--- config.mk ---
export PLATFORM = ihp-sg13g2
export DESIGN_NAME = match_event_logger_flat
export DESIGN_NICKNAME = d
export VERILOG_FILES = /design/src/rtl/match_event_logger_if.sv /design/src/rtl/match_event_logger.sv /design/src/flat_wrapper.sv
export SDC_FILE = /design/constraint.sdc
export NUM_CORES = 1
export LEC_CHECK = 0
export ABC_AREA = 1
export BUFFER_PORTS_ARGS = -buffer_cell sg13g2_buf_1
export CORE_MARGIN = 35
export CORE_UTILIZATION = 58
export CTS_BUF_LIST = sg13g2_buf_16
export CTS_CLUSTER_SIZE = 6
export DETAILED_ROUTE_END_ITERATION = 6
export GPL_TIMING_DRIVEN = 0
export PLACE_DENSITY = 0.79
export SYNTH_ARGS = -nofsm -noshare
export SYNTH_HDL_FRONTEND = slang
export SYNTH_SLANG_ARGS = --single-unit
--- constraint.sdc ---
create_clock -name clk -period 1.8 [get_ports clk]
set_input_delay 0.18 -clock clk [delete_from_list [all_inputs] [get_ports clk]]
set_output_delay 0.18 -clock clk [all_outputs]
set_load 0.02 [all_outputs]
--- src/rtl/match_event_logger_if.sv ---
`default_nettype none
// ============================================================================
//  Module   : match_event_logger_if
//  Purpose  : Bundles the detector-side and host-side signals of the match
//             event logger into one interface.
//             master : the upstream/host side. It drives q, clr and rd_en
//                      and observes the FIFO and status outputs.
//             slave  : the logger itself.
//  Signals  : q, clr, rd_en            -> logger
//             rd_data, empty, full,    <- logger
//             level, match_cnt, overflow
//             irq                      <- logger (only with MATCH_IRQ_EN)
//  Macro    : MATCH_IRQ_EN adds the irq signal.
//  Revision : 1.0  initial release
// ============================================================================
interface match_event_logger_if #(
    parameter int TS_WIDTH   = 16,
    parameter int FIFO_DEPTH = 8,
    parameter int CNT_WIDTH  = 8
);
    localparam int c_LVL_WIDTH = $clog2(FIFO_DEPTH) + 1;

    logic                   q;
    logic                   clr;
    logic                   rd_en;
    logic [TS_WIDTH-1:0]    rd_data;
    logic                   empty;
    logic                   full;
    logic [c_LVL_WIDTH-1:0] level;
    logic [CNT_WIDTH-1:0]   match_cnt;
    logic                   overflow;
`ifdef MATCH_IRQ_EN
    logic                   irq;
`endif

    modport master (
        output q,
        output clr,
        output rd_en,
        input  rd_data,
        input  empty,
        input  full,
        input  level,
        input  match_cnt,
        input  overflow
`ifdef MATCH_IRQ_EN
        ,
        input  irq
`endif
    );

    modport slave (
        input  q,
        input  clr,
        input  rd_en,
        output rd_data,
        output empty,
        output full,
        output level,
        output match_cnt,
        output overflow
`ifdef MATCH_IRQ_EN
        ,
        output irq
`endif
    );
endinterface : match_event_logger_if
`default_nettype wire

--- src/rtl/match_event_logger.sv ---
`default_nettype none
// ============================================================================
//  Module   : match_event_logger
//  Purpose  : Consumer stage downstream of the serial 1010 detector. Every
//             cycle with q=1 is one match. Each match is stamped with a
//             free-running bit-time counter and pushed into a small show-ahead
//             FIFO. A saturating total-match counter and a sticky overflow
//             flag are kept for host read-out.
//  Ports    : clk  - rising-edge clock
//             rst  - synchronous active-high reset, dominant over all inputs
//             bus  - match_event_logger_if.slave (q, clr, rd_en in;
//                    rd_data, empty, full, level, match_cnt, overflow,
//                    [irq] out)
//  Params   : TS_WIDTH, FIFO_DEPTH (power of 2, >= 2), CNT_WIDTH,
//             IRQ_THRESH (1..FIFO_DEPTH, only meaningful with MATCH_IRQ_EN).
//             The interface instance must use the same TS_WIDTH, FIFO_DEPTH
//             and CNT_WIDTH.
//  Macro    : MATCH_IRQ_EN - adds the registered irq output.
//  Revision : 1.0  initial release
// ============================================================================
module match_event_logger #(
    parameter int TS_WIDTH   = 16,
    parameter int FIFO_DEPTH = 8,
    parameter int CNT_WIDTH  = 8,
    parameter int IRQ_THRESH = 4
) (
    input  wire logic            clk,
    input  wire logic            rst,
    match_event_logger_if.slave  bus
);
    localparam int c_PTR_W = $clog2(FIFO_DEPTH);
    localparam int c_LVL_W = c_PTR_W + 1;

    // Elaboration-time parameter sanity checks.
    if (FIFO_DEPTH < 2 || (FIFO_DEPTH & (FIFO_DEPTH - 1)) != 0) begin : g_chk_depth
        $error("match_event_logger: FIFO_DEPTH must be a power of 2 and >= 2");
    end
    if (IRQ_THRESH < 1 || IRQ_THRESH > FIFO_DEPTH) begin : g_chk_thresh
        $error("match_event_logger: IRQ_THRESH must be within 1..FIFO_DEPTH");
    end

    logic [TS_WIDTH-1:0]  r_ts;
    logic [TS_WIDTH-1:0]  r_mem [FIFO_DEPTH];
    logic [c_PTR_W-1:0]   r_wr_ptr;
    logic [c_PTR_W-1:0]   r_rd_ptr;
    logic [c_LVL_W-1:0]   r_level;
    logic [CNT_WIDTH-1:0] r_cnt;
    logic                 r_ovf;

    logic                 w_full;
    logic                 w_empty;
    logic                 w_push;
    logic                 w_pop;
    logic                 w_drop;
    logic [c_LVL_W-1:0]   w_level_nxt;
    logic                 w_ovf_nxt;

    always_comb begin
        w_full  = (r_level == c_LVL_W'(FIFO_DEPTH));
        w_empty = (r_level == '0);
        // A pop in the same cycle frees the slot, so a push into a full
        // FIFO is accepted when rd_en is high.
        w_push  = bus.q && (!w_full || bus.rd_en);
        // Pop needs a stored entry; an empty FIFO is never bypassed.
        w_pop   = bus.rd_en && !w_empty;
        w_drop  = bus.q && w_full && !bus.rd_en;

        w_level_nxt = r_level;
        if (w_push && !w_pop) begin
            w_level_nxt = r_level + c_LVL_W'(1);
        end else if (!w_push && w_pop) begin
            w_level_nxt = r_level - c_LVL_W'(1);
        end

        // clr takes priority over a drop in the same cycle, matching how
        // clr also wins over a coincident increment of the match counter.
        w_ovf_nxt = r_ovf;
        if (bus.clr) begin
            w_ovf_nxt = 1'b0;
        end else if (w_drop) begin
            w_ovf_nxt = 1'b1;
        end
    end

    // Control state.
    always_ff @(posedge clk) begin
        if (rst) begin
            r_ts     <= '0;
            r_wr_ptr <= '0;
            r_rd_ptr <= '0;
            r_level  <= '0;
            r_cnt    <= '0;
            r_ovf    <= 1'b0;
        end else begin
            r_ts    <= r_ts + TS_WIDTH'(1);
            r_level <= w_level_nxt;
            r_ovf   <= w_ovf_nxt;
            if (w_push) begin
                r_wr_ptr <= r_wr_ptr + c_PTR_W'(1);
            end
            if (w_pop) begin
                r_rd_ptr <= r_rd_ptr + c_PTR_W'(1);
            end
            if (bus.clr) begin
                r_cnt <= '0;
            end else if (bus.q && !(&r_cnt)) begin
                r_cnt <= r_cnt + CNT_WIDTH'(1);
            end
        end
    end

    // Storage carries no reset; pointers and level define what is valid.
    always_ff @(posedge clk) begin
        if (w_push) begin
            r_mem[r_wr_ptr] <= r_ts;
        end
    end

    assign bus.rd_data   = w_empty ? '0 : r_mem[r_rd_ptr];
    assign bus.empty     = w_empty;
    assign bus.full      = w_full;
    assign bus.level     = r_level;
    assign bus.match_cnt = r_cnt;
    assign bus.overflow  = r_ovf;

`ifdef MATCH_IRQ_EN
    logic r_irq;

    // Registered from the next-state values so irq moves in the same cycle
    // as level and overflow.
    always_ff @(posedge clk) begin
        if (rst) begin
            r_irq <= 1'b0;
        end else begin
            r_irq <= (w_level_nxt >= c_LVL_W'(IRQ_THRESH)) | w_ovf_nxt;
        end
    end

    assign bus.irq = r_irq;
`endif

endmodule : match_event_logger
`default_nettype wire
--- src/flat_wrapper.sv ---
// flat-port wrapper written by rule: the top's interface ports become plain ports
module match_event_logger_flat 
#(
    parameter int TS_WIDTH   = 16,
    parameter int FIFO_DEPTH = 8,
    parameter int CNT_WIDTH  = 8,
    parameter int IRQ_THRESH = 4
)
  (clk, rst, bus_q, bus_clr, bus_rd_en, bus_rd_data, bus_empty, bus_full, bus_level, bus_match_cnt, bus_overflow);
  match_event_logger_if #(.TS_WIDTH(TS_WIDTH), .FIFO_DEPTH(FIFO_DEPTH), .CNT_WIDTH(CNT_WIDTH)) bus_i ();
  input  wire logic clk;
  input  wire logic rst;
  input wire logic [$bits(bus_i.q)-1:0] bus_q;
  input wire logic [$bits(bus_i.clr)-1:0] bus_clr;
  input wire logic [$bits(bus_i.rd_en)-1:0] bus_rd_en;
  output wire logic [$bits(bus_i.rd_data)-1:0] bus_rd_data;
  output wire logic [$bits(bus_i.empty)-1:0] bus_empty;
  output wire logic [$bits(bus_i.full)-1:0] bus_full;
  output wire logic [$bits(bus_i.level)-1:0] bus_level;
  output wire logic [$bits(bus_i.match_cnt)-1:0] bus_match_cnt;
  output wire logic [$bits(bus_i.overflow)-1:0] bus_overflow;
  assign bus_i.q = bus_q;
  assign bus_i.clr = bus_clr;
  assign bus_i.rd_en = bus_rd_en;
  assign bus_rd_data = bus_i.rd_data;
  assign bus_empty = bus_i.empty;
  assign bus_full = bus_i.full;
  assign bus_level = bus_i.level;
  assign bus_match_cnt = bus_i.match_cnt;
  assign bus_overflow = bus_i.overflow;
  match_event_logger #(.TS_WIDTH(TS_WIDTH), .FIFO_DEPTH(FIFO_DEPTH), .CNT_WIDTH(CNT_WIDTH), .IRQ_THRESH(IRQ_THRESH)) u_core (.clk(clk), .rst(rst), .bus(bus_i));
endmodule
## Yosys cells after proc, flatten, opt, wreduce, memory -nomap -nowiden

Memories as Yosys holds them, arrays and structs flattened. A register that Yosys moved wholly into a read port is not among the register bits.
Index checks and enable logic that the tools add are counted.

- Memories: 1
- Register bits: 35
- RAM bits: 128
- Memory bits (read-only): 0
- Word-level logic and storage cells: 39
- Bits in latches: 0

Memories:

| memory | words | width | rd ports | clocked after Yosys merged registers in | write ports | RTL line | text |
|---|---|---|---|---|---|---|---|
| u_core.r_mem | 8 | 16 | 1 | 1 | 1 | match_event_logger.sv:43 | `logic [TS_WIDTH-1:0] r_mem [FIFO_DEPTH];` |

- Multipliers: 0
- Mux-type cells: 7
- Bitwise gates (word level): 0
- Reduce and logical (&&, ||, !) cells: 18
- Div/mod/pow operators: 0
- Shifts and indexed selects: 0
- Equal/unequal tests: 1
- $add $sub $neg: 6
- $lt $le $gt $ge: 0

Operators with widths:

| cell | number |
|---|---|
| $add 16x1->16 const B | 1 |
| $mux 16 | 1 |
| $add 8x1->8 const B | 1 |
| $mux 4 | 2 |
| $reduce_and 8->1 | 1 |
| $logic_and 1x1->1 | 7 |
| $add 3x1->3 const B | 2 |
| $logic_not 1->1 | 6 |
| $mux 3 | 2 |
| $add 4x1->4 const B | 1 |
| $eq 4x4->1 const B | 1 |
| $logic_not 4->1 | 1 |
| $sub 4x1->4 const B | 1 |
| $mux 1 | 2 |
| $reduce_bool 2->1 | 1 |
| $reduce_or 2->1 | 1 |
| $logic_or 1x1->1 | 1 |

## Longest topological paths before layout

Gate-level depths: netlist (run 1).

- Depth in word-level cells: 8
- Mapped depth: 12

## Least setup slack after synthesis (run 1)

Ideal clock, no wire load.

- Kind: register to register
- Start: register u_core.r_level[0] (netlist: u_core.bus.level[0])
- End: memory u_core.r_mem[7][10]
- Arrival: 1.308 ns
- Period minus slack after synthesis: 1.435 ns
- Path slack: 0.365 ns
- Stages on the path, launching flop included: 13
- Data required time: 1.672 ns
- Setup time: 0.128 ns
- Path buffers: 1
- Cell sequence: dfrbpq_1 nor2_1 nand2_1 nor2_1 a21oi_1 inv_1 nor2_1 inv_1 nor2_2 nand2_2 buf_1 nand2_1 o21ai_1

- Cells in the longest elaborated chain, start to end: 6

RTL lines:

| element | RTL line | text |
|---|---|---|
| start: declaration | match_event_logger.sv:46 | `logic [c_LVL_W-1:0] r_level;` |
| start signal: assignment | match_event_logger.sv:96 | `r_level <= w_level_nxt;` |
| $eq 4x4->1 | match_event_logger.sv:59 | `w_full = (r_level == c_LVL_W'(FIFO_DEPTH));` |
| net bus_full | flat_wrapper.sv:18 | `output wire logic [$bits(bus_i.full)-1:0] bus_full;` |
| $logic_not 1->1 | match_event_logger.sv:63 | `w_push = bus.q && (!w_full \|\| bus.rd_en);` |
| $logic_or 1x1->1 | match_event_logger.sv:63 |  |
| $logic_and 1x1->1 | match_event_logger.sv:63 |  |
| $mux 1 | match_event_logger.sv:114 | `if (w_push) begin` |
| $mux 1 (not written as such) | match_event_logger.sv:115 | `r_mem[r_wr_ptr] <= r_ts;` |
| end: declaration | match_event_logger.sv:43 |  |

The timed path passes the listed nets, and every way through them passes these cells.

==> flow_metrics.tcl, run 1 <==
set metrics [dict create \
    status "finished, violations left" \
    failed_checks "max-fanout violations" \
    cts_tree "done" \
    max_freq_ghz 0.579 \
    clock_latency_ps 290 \
    die_h_um 226 \
    route.metal3.wl_mm 14.8 \
    antenna_found_initial 0 \
    finClkSkew_ps 6.24 \
    grt_pass1_vias 6977 \
    cts_made_buffers 49 \
    ys_ff_latch 166 \
    wl_metal4_mm 1.93 \
    arrival_ps 1550 \
    die_area_um2 51100 \
    path_max_fanout 8 \
    drt_iter0_drc 539 \
    synthFlopType "dfrbpq_1" \
    io_buffers 35 \
    cellPowerDensity_nw_per_um2 640 \
    htreeDepth 5 \
    synth_top_area_cell "dfrbpq_1" \
    ys_warn_count 1 \
    dp_hpwl_mm 24.0 \
    syn_avg_cell_area_um2 15.9 \
    final_max_slew_viol_count 0 \
    ys_seq_area_frac 0.576 \
    grt_max_degree 17 \
    drt_wl_total_mm 33.2 \
    vias 7106 \
    cts.sinks 166 \
    finalHoldViolations 0 \
    post-synth-top-count-cell "o21ai_1" \
    antenna_cells 0 \
    critical_path_class "register to output pin" \
    cts_root_buffer "buf_16" \
    ant_nets 0 \
    finalWorstSetupSlack_ps 71.8 \
    yosys-top-cells-area "dfrbpq_1 58%, o21ai_1 13%, nand2_1 8.4%" \
    crit_slowest_cell "buf_1" \
    layout.cells.non_filler 1201 \
    ioPinCount 36 \
    start_kind "register" \
    power_leakage_nw 452 \
    endpoint_kind "output pin" \
    synth_top_cells_by_count "200 x o21ai_1, 166 x dfrbpq_1, 163 x nand2_1, 93 x inv_1, 59 x a21oi_1" \
    drc 0 \
    setup_viol 0 \
    dp_cells 1139 \
    finalCritPeriodShare 0.960 \
    slowest_delay_ps 250 \
    drv_cap 0 \
    drv_fanout 1 \
    core_area_um2 23500 \
    nWellTaps 0 \
    post_drt_wl_per_cell_um 27.7 \
    max_slew_margin 0.900 \
    row_count 40 \
    die_w_um 226 \
    syn_area_um2 14100 \
    hold_path.class "input pin to register" \
    grt.total_usage 0.0849 \
    avgViaCountPerCell 5.92 \
    grt_pass1_wl_mm 50.0 \
    metal2Wirelength_mm 16.5 \
    cp_cell_sequence "inv_1 -> buf_8 -> buf_1 -> buf_1 -> a21oi_1 -> a22oi_1 -> a21oi_1 -> buf_2" \
    syn_to_final_growth_pct 31.5 \
    synth_cell_type_count 23 \
    start_util 0.600 \
    critPathRequiredTime_ps 1620 \
    tightestPinTransition_ps 251 \
    cts_buffer_depth 3 \
    max-vdd-ir-drop_v 0.0170 \
    cts_hold_buffers 0 \
    place_congestion 0.521 \
    drive_gt1_frac 0.110 \
    dpl_worst_slack_ps -65.0 \
    grt-ovfl-total 0 \
    synth_cells 889 \
    path_clk_slew_ps 20 \
    post-route-min-period_ps 1730 \
    fin_nets 1202 \
    netlist.area_leader.share 0.576 \
    drt_pass1_iterations 4 \
]
## cell families (layout without fill, tap and decap cells)
family                 count (synthesis)  in the layout  synth area share
AND/OR/NAND/NOR                      276            276             0.153
buffers and inverters                153            300            0.0684
multiplexers                          16             16            0.0206
other                                  1            166          0.000514
flip-flops                           166            166             0.576
XOR/XNOR                               2              2           0.00206
AO/OA/AOI/OAI                        275            275             0.179
## through the flow
step | cell area, µm² | util | power (W) | hold slack, ps | TNS (ps)
after floorplan | 15300 | - | 0.00597 | 257 | 0
after global placement | 15600 | 0.662 | 0.00623 | 274 | 0
after detailed placement | 15900 | 0.677 | 0.00633 | 281 | -696
after CTS | 18400 | 0.781 | 0.0118 | 80.1 | 0
after global routing | 18600 | 0.789 | 0.0122 | 107 | -8.77
final | 18600 | 0.789 | 0.0119 | 92.7 | 0
## routing by layer
| metal | track usage | up-vias | part of all wire |
|---|---|---|---|
| Metal1 | - | 3510 | - |
| Metal2 | 0.207 | 3277 | 0.50 |
| Metal3 | 0.138 | 310 | 0.44 |
| Metal4 | 0.00134 | 9 | 0.058 |
| Metal5 | 0 | - | 0.0011 |
## final cells by class
cell class	instances	area, µm²
flip-flops and latches	166	8130
plain buffers	56	450
repair buffers	93	936
tie cells	166	1200
clock inverters	6	32.7
multi-input cells	569	5040
clock buffers	49	2220
inverters	96	532
fillers	925	4960
## worst paths after layout
check | from | endpoint | slack (ps) | depth (start not counted)
max | register | bus_rd_data[3] | 70 | 8
min reg2reg | u_core.r_mem[2][8]$_DFFE_PP_ | u_core.r_mem[2][8]$_DFFE_PP_ | 280 | 2
max reg2reg | u_core.r_ts[2]$_SDFF_PP0_ | u_core.r_ts[15]$_SDFF_PP0_ | 150 | 10
min | bus_clr | u_core.bus.match_cnt[5]$_SDFFE_PP0P_ | 90 | 4
## layout by cell type, fill, tap and decap left out, drive strengths merged
master	Yosys	layout
o21ai	200	200
buf	57	198
nand2	168	168
tiehi	1	166
dfrbpq	166	166
inv	96	102
nor2	59	59
a21oi	59	59
nor3	30	30
mux2	16	16
a22oi	16	16
nand3	7	7
nor2b	7	7
nand4	3	3
xnor2	2	2
nand2b	2	2
## state kept, by name (all words and copies together), names as in the netlist, named ones only
signal,flops
u_core.r_mem,128
u_core.bus.level,4
u_core.r_wr_ptr,3
u_core.bus.match_cnt,8
u_core.r_ts,16
u_core.bus.overflow,1
u_core.r_rd_ptr,3
## report_power, final
part	switching (W)	total, W	internal (W)
sequential	0.0000673	0.00534	0.00528
combinational	0.000749	0.00110	0.000356
clock	0.00148	0.00543	0.00395
## timing repair
action / CTS / global route
resized for setup: 45 / 40
pin swaps: 4 / 5
setup buffers: 2 / 6
setup endpoints to repair: 43 / 96
cloned: 0 / 0
## worst max-delay path, delay by kind of cell (launching register included)
family / cells / cell delay, ps
compound gates: 3 / 340
flops: 1 / 160
buf+inv: 5 / 740
Note: power is estimated with default switching activity, not from simulation.
==> run 2: changes to the inputs <==
- ABC_AREA: 1 -> unset
==> flow_metrics.tcl, run 2 <==
set metrics [dict create \
    yosys-top-cells-area "dfrbpq_1 56%, mux2_1 16%, mux4_1 8.5%" \
    crit_slowest_cell "or4_1" \
    core_area_um2 23800 \
    seqCellArea_um2 8130 \
    multiInputGateArea_um2 5250 \
    avgViaCountPerCell 6.00 \
    fin_util 0.780 \
    place_area_um2 16100 \
    slowest_delay_ps 220 \
    critical_path_class "register to output pin" \
    post-synth-top-count-cell "dfrbpq_1" \
    tightestPinTransition_ps 349 \
    finClkSkew_ps 6.12 \
    grt-ovfl-total 0 \
    antenna_found_initial 0 \
    max_freq_ghz 0.585 \
    failed_checks "max-fanout violations" \
    ys_warn_count 1 \
    dpl_worst_slack_ps -102 \
    ant_nets 0 \
    path_clk_slew_ps 20 \
    drt_pass1_iterations 4 \
    fin_nets 880 \
    syn_to_final_growth_pct 29.0 \
    grt_pass1_vias 5654 \
    finalHoldViolations 0 \
    drive_gt1_frac 0.139 \
    worst_hold_slack_ps 138 \
    row_count 40 \
    cts_buffer_depth 3 \
    grt_max_degree 17 \
    grt_pass1_wl_mm 42.2 \
    critPathBufInv 7 \
    synth_top_cells_by_count "166 x dfrbpq_1, 124 x mux2_1, 32 x mux4_1, 32 x nor2_1, 26 x buf_1" \
    p_total_w 0.0111 \
    die_h_um 228 \
    largest_register_ff_count 128 \
    critPathRequiredTime_ps 1620 \
    power_leakage_nw 494 \
    drv_cap 0 \
    final_max_slew_viol_count 0 \
    status "finished, violations left" \
    start_util 0.605 \
    metal2Wirelength_mm 15.3 \
    ioPinCount 36 \
    syn_avg_cell_area_um2 24.8 \
    crit_path_frequent_cell "buf_8" \
    routed.top_layer "Metal5" \
    max-vdd-ir-drop_v 0.0159 \
    endpoint_kind "output pin" \
    critical-path-top-delay-family "buffers and inverters" \
    die_w_um 228 \
    synth_cell_type_count 34 \
    post-route-min-period_ps 1710 \
    dp_hpwl_mm 19.4 \
    ys_seq_area_frac 0.565 \
    grt.total_usage 0.0721 \
    max_slew_margin 0.861 \
    synth_cells 580 \
    cts_made_buffers 49 \
    drt_wl_total_mm 27.9 \
    clock_latency_ps 290 \
    die_area_um2 51800 \
    drt_iter0_drc 300 \
    io_buffers 34 \
    route.metal3.wl_mm 11.6 \
    wl_metal4_um 930 \
    cts_root_buffer "buf_16" \
    ys_ff_latch 166 \
    place_congestion 0.501 \
    cellPowerDensity_nw_per_um2 597 \
    fin_area_um2 18600 \
    cts_tree "done" \
    htreeDepth 5 \
    finalWorstSetupSlack_ps 89.3 \
    start_kind "register" \
    synthFlopType "dfrbpq_1" \
    hold_path.class "input pin to register" \
    nWellTaps 0 \
    synth_top_area_cell "dfrbpq_1" \
    antenna_cells 0 \
    final_common_cell "tiehi" \
    path_max_fanout 8 \
    drv_fanout 1 \
    setup_viol 0 \
    layout_common_cells "166 x tiehi, 165 x dfrbpq_1, 124 x mux2_1" \
    vias 5276 \
    syn_area_um2 14400 \
    arrival_ps 1530 \
    cts.sinks 166 \
    regMostFlops "u_core.r_mem" \
    finalCritPeriodShare 0.950 \
    drc 0 \
    netlist.area_leader.share 0.565 \
    cp_cell_sequence "buf_8 -> buf_4 -> or4_1 -> buf_8 -> and2_1 -> buf_8 -> buf_4 -> a22oi_1 -> inv_1 -> buf_2" \
    post_drt_wl_per_cell_um 31.7 \
    nFillCells 847 \
]
## run 2: cell count changes after synthesis, sizes merged, moves of 6 or more
cell | before | now
nand2 | 168 | 8
xnor2 | 2 | 13
a21oi | 59 | 15
mux4 | 0 | 32
o21ai | 200 | 8
nor3 | 30 | 7
inv | 96 | 25
xor2 | 0 | 7
nor4 | 0 | 6
and2 | 0 | 8
mux2 | 16 | 130
nor2 | 59 | 34
## run 2: worst paths after layout
kind / start / to / slack [ps] / cells after the start
max: u_core.bus.level[1]$_SDFFE_PP0P_ / bus_rd_data[15] / 90 / 10
min: bus_clr / u_core.bus.match_cnt[3]$_SDFFE_PP0P_ / 140 / 4
max reg2reg: u_core.bus.level[0]$_SDFFE_PP0P_ / u_core.r_mem[1][3]$_DFFE_PP_ / 200 / 10
min reg2reg: u_core.bus.overflow$_SDFFE_PP0P_ / u_core.bus.overflow$_SDFFE_PP0P_ / 280 / 2
## run 2: worst register-to-register path: cells and delay by family, from the launching register on
kind | cells | stage delay (ps)
buffers and inverters | 6 | 740
AND/OR/NAND/NOR | 3 | 330
multiplexers | 1 | 220
flip-flops | 1 | 200
## run 2: cell type report
class                   instances  area share
clock inverters                 6     0.00176
repair buffers                 80      0.0396
multi-input cells             328       0.283
tie cells                     166      0.0649
clock buffers                  49       0.120
inverters                      25     0.00742
plain buffers                  59      0.0463
flip-flops and latches        166       0.438
## run 2: timing repair
action	CTS	global route
resized for setup	29	15
setup buffers	1	3
pin swaps	5	4
endpoints found under the setup margin	64	15
gates cloned	0	0
hold buffers	0	0
## run 2: logic make-up (layout without fill, tap and decap cells)
logic type / after synthesis / in the layout / share of synthesized area
and+or+nand+nor: 102 / 102 / 0.0644
AOI/OAI and AO/OA: 44 / 44 / 0.0308
DFF: 166 / 166 / 0.565
muxes: 162 / 162 / 0.249
xor gates and xnor gates: 20 / 20 / 0.0202
other: 1 / 166 / 0.000504
buffers and inverters: 85 / 219 / 0.0701
## run 2: power breakdown
| group | switching, W | internal [W] |
|---|---|---|
| Clock | 0.00146 | 0.00395 |
| Sequential | 0.0000489 | 0.00517 |
| Combinational | 0.000234 | 0.000236 |
## run 2: through the flow
stage	instances	TNS, ps
floorplan	745	0
global placement	779	0
detailed placement	821	-3610
CTS	877	0
global route	879	-4.48
finish	879	0
## run 2: layer usage
metal	vias to the layer above	GRT usage
Metal4	4	0.000667
Metal1	2673	-
Metal3	151	0.109
Metal5	-	0
Metal2	2448	0.186
==> run 3: changes to the inputs <==
- PLACE_DENSITY: 0.79 -> unset
- PLACE_DENSITY_LB_ADDON: unset -> 0.3
- RECOVER_POWER: unset -> 25
==> flow_metrics.tcl, run 3 (synthesized netlist as in run 2, its figures left out) <==
set metrics [dict create \
    fin_tns_setup_ps 0 \
    place_area_um2 16100 \
    nFillCells 828 \
    max-vdd-ir-drop_v 0.0123 \
    io_buffers 34 \
    start_kind "register" \
    use_metal4 0.000667 \
    endpoint_kind "output pin" \
    hold_path.class "input pin to register" \
    cts_hold_buffers 0 \
    max_slew_margin 0.876 \
    tightestPinTransition_ps 310 \
    worst_hold_slack_ps 133 \
    post-route-min-period_ps 1750 \
    status "finished, violations left" \
    final_common_cell "tiehi" \
    drv_cap 0 \
    grt-ovfl-total 0 \
    final_max_slew_viol_count 0 \
    power_leakage_nw 493 \
    regToRegSetupSlack_ps 130 \
    row_count 40 \
    rr_worst_depth 11 \
    max_freq_ghz 0.573 \
    arrival_ps 1570 \
    critPathRequiredTime_ps 1620 \
    layout.cells.non_filler 883 \
    finalHoldViolations 0 \
    syn_to_final_growth_pct 29.3 \
    finClkSkew_ps 9.35 \
    start_util 0.605 \
    largest_register_ff_count 128 \
    place_congestion 0.505 \
    ant_nets 0 \
    post_drt_wl_per_cell_um 31.0 \
    regMostFlops "u_core.r_mem" \
    drc 0 \
    grt_pass1_wl_mm 40.6 \
    cellPowerDensity_nw_per_um2 596 \
    die_h_um 228 \
    avgViaCountPerCell 5.94 \
    critical_path_class "register to output pin" \
    layout_common_cells "166 x tiehi, 165 x dfrbpq_1, 124 x mux2_1" \
    drt_iter0_drc 313 \
    path_clk_slew_ps 20 \
    cts_buffer_depth 3 \
    grt_max_degree 17 \
    antenna_cells 0 \
    cts.sinks 166 \
    setup_viol 0 \
    cts_tree "done" \
    fin_area_um2 18600 \
    vias 5245 \
    cts_root_buffer "buf_16" \
    htreeDepth 5 \
    clock_latency_ps 290 \
    r2r-start "u_core.bus.level[1]$_SDFFE_PP0P_" \
    dp_hpwl_mm 19.2 \
    cts_made_buffers 49 \
    failed_checks "max-fanout violations" \
    fin_nets 884 \
    ioPinCount 36 \
    grt.total_usage 0.0698 \
    min_path_cells 4 \
    dp_cells 821 \
    drt_wl_total_mm 27.4 \
    path_max_fanout 8 \
    critPathLaunch "u_core.bus.level[0]$_SDFFE_PP0P_" \
    grt_pass1_vias 5493 \
    drive_gt1_frac 0.128 \
    drt_pass1_iterations 4 \
    grt.busiest_layer "Metal2" \
    reg2reg_to "u_core.r_mem[2][14]$_DFFE_PP_" \
    finalCritPeriodShare 0.970 \
    die_w_um 228 \
    worstSetupEndpoint "bus_rd_data[14]" \
    die_area_um2 51800 \
    nWellTaps 0 \
    grt_util_metal2 0.177 \
    drv_fanout 1 \
    core_area_um2 23800 \
    gr-usage-metal3 0.109 \
    antenna_found_initial 0 \
]
## run 3: changes by cell type in the layout (fill, tap and decap cells not counted)
cell and change:
buf_1 +12, buf_16 +1, buf_2 -8, buf_4 -1
nor2_1 +1, nor2_2 -1
## run 3: per-stage QoR
stage               setup WS, ps  power [W]  utilization
CTS                         4.70     0.0111        0.778
finish                      54.1     0.0111        0.782
detailed placement         -84.0    0.00569        0.678
floorplan                    531    0.00557            -
global placement             370    0.00566        0.666
global route               -17.4     0.0113        0.782
## run 3: worst max-delay path, stage by stage (launching register included)
cell and delay (ps):
dfrbpq_2 200, buf_16 80, buf_8 80, or4_1 200, buf_8 90, and2_1 90, buf_8 80, buf_8 80
buf_16 80, a22oi_1 140, inv_1 80, buf_8 90
## run 3: timing repair
action                                  4_1_cts  5_1_grt
endpoints found under the setup margin       61       56
hold endpoints to repair                      0        0
pin swaps                                     3        3
setup buffers                                 1        6
resized for setup                            22       14
## run 3: worst min path at each step
stage                                     start                                    to  slack (ps)
2_1_floorplan     u_core.r_mem[2][10]$_DFFE_PP_         u_core.r_mem[2][10]$_DFFE_PP_         300
3_3_place_gp   u_core.bus.overflow$_SDFFE_PP0P_      u_core.bus.overflow$_SDFFE_PP0P_         280
3_5_place_dp   u_core.bus.overflow$_SDFFE_PP0P_      u_core.bus.overflow$_SDFFE_PP0P_         290
4_1_cts                                 bus_clr  u_core.bus.match_cnt[3]$_SDFFE_PP0P_         120
5_1_grt                                 bus_clr  u_core.bus.match_cnt[0]$_SDFFE_PP0P_         130
6_report                                bus_clr  u_core.bus.match_cnt[3]$_SDFFE_PP0P_         130
## run 3: metal layers
metal	vias to the layer above	wire length, µm
Metal5	-	31
Metal2	2418	14700
Metal1	2666	-
Metal3	157	11700
Metal4	4	946
## run 3: cell type report
| cell class | count | area (µm²) | area share |
|---|---|---|---|
| Sequential cell | 166 | 8130 | 0.437 |
| Buffer | 60 | 905 | 0.0486 |
| Multi-Input combinational cell | 328 | 5250 | 0.282 |
| Inverter | 25 | 138 | 0.00741 |
| Tie cell | 166 | 1200 | 0.0647 |
| Clock inverter | 6 | 32.7 | 0.00175 |
| Clock buffer | 49 | 2220 | 0.119 |
| Timing Repair Buffer | 83 | 735 | 0.0395 |
## run 3: report_power, final
part	internal, W	total [W]	switching, W
Combinational	0.000245	0.000477	0.000232
Clock	0.00395	0.00540	0.00145
Sequential	0.00517	0.00522	0.0000457
Total	0.00936	0.0111	0.00173
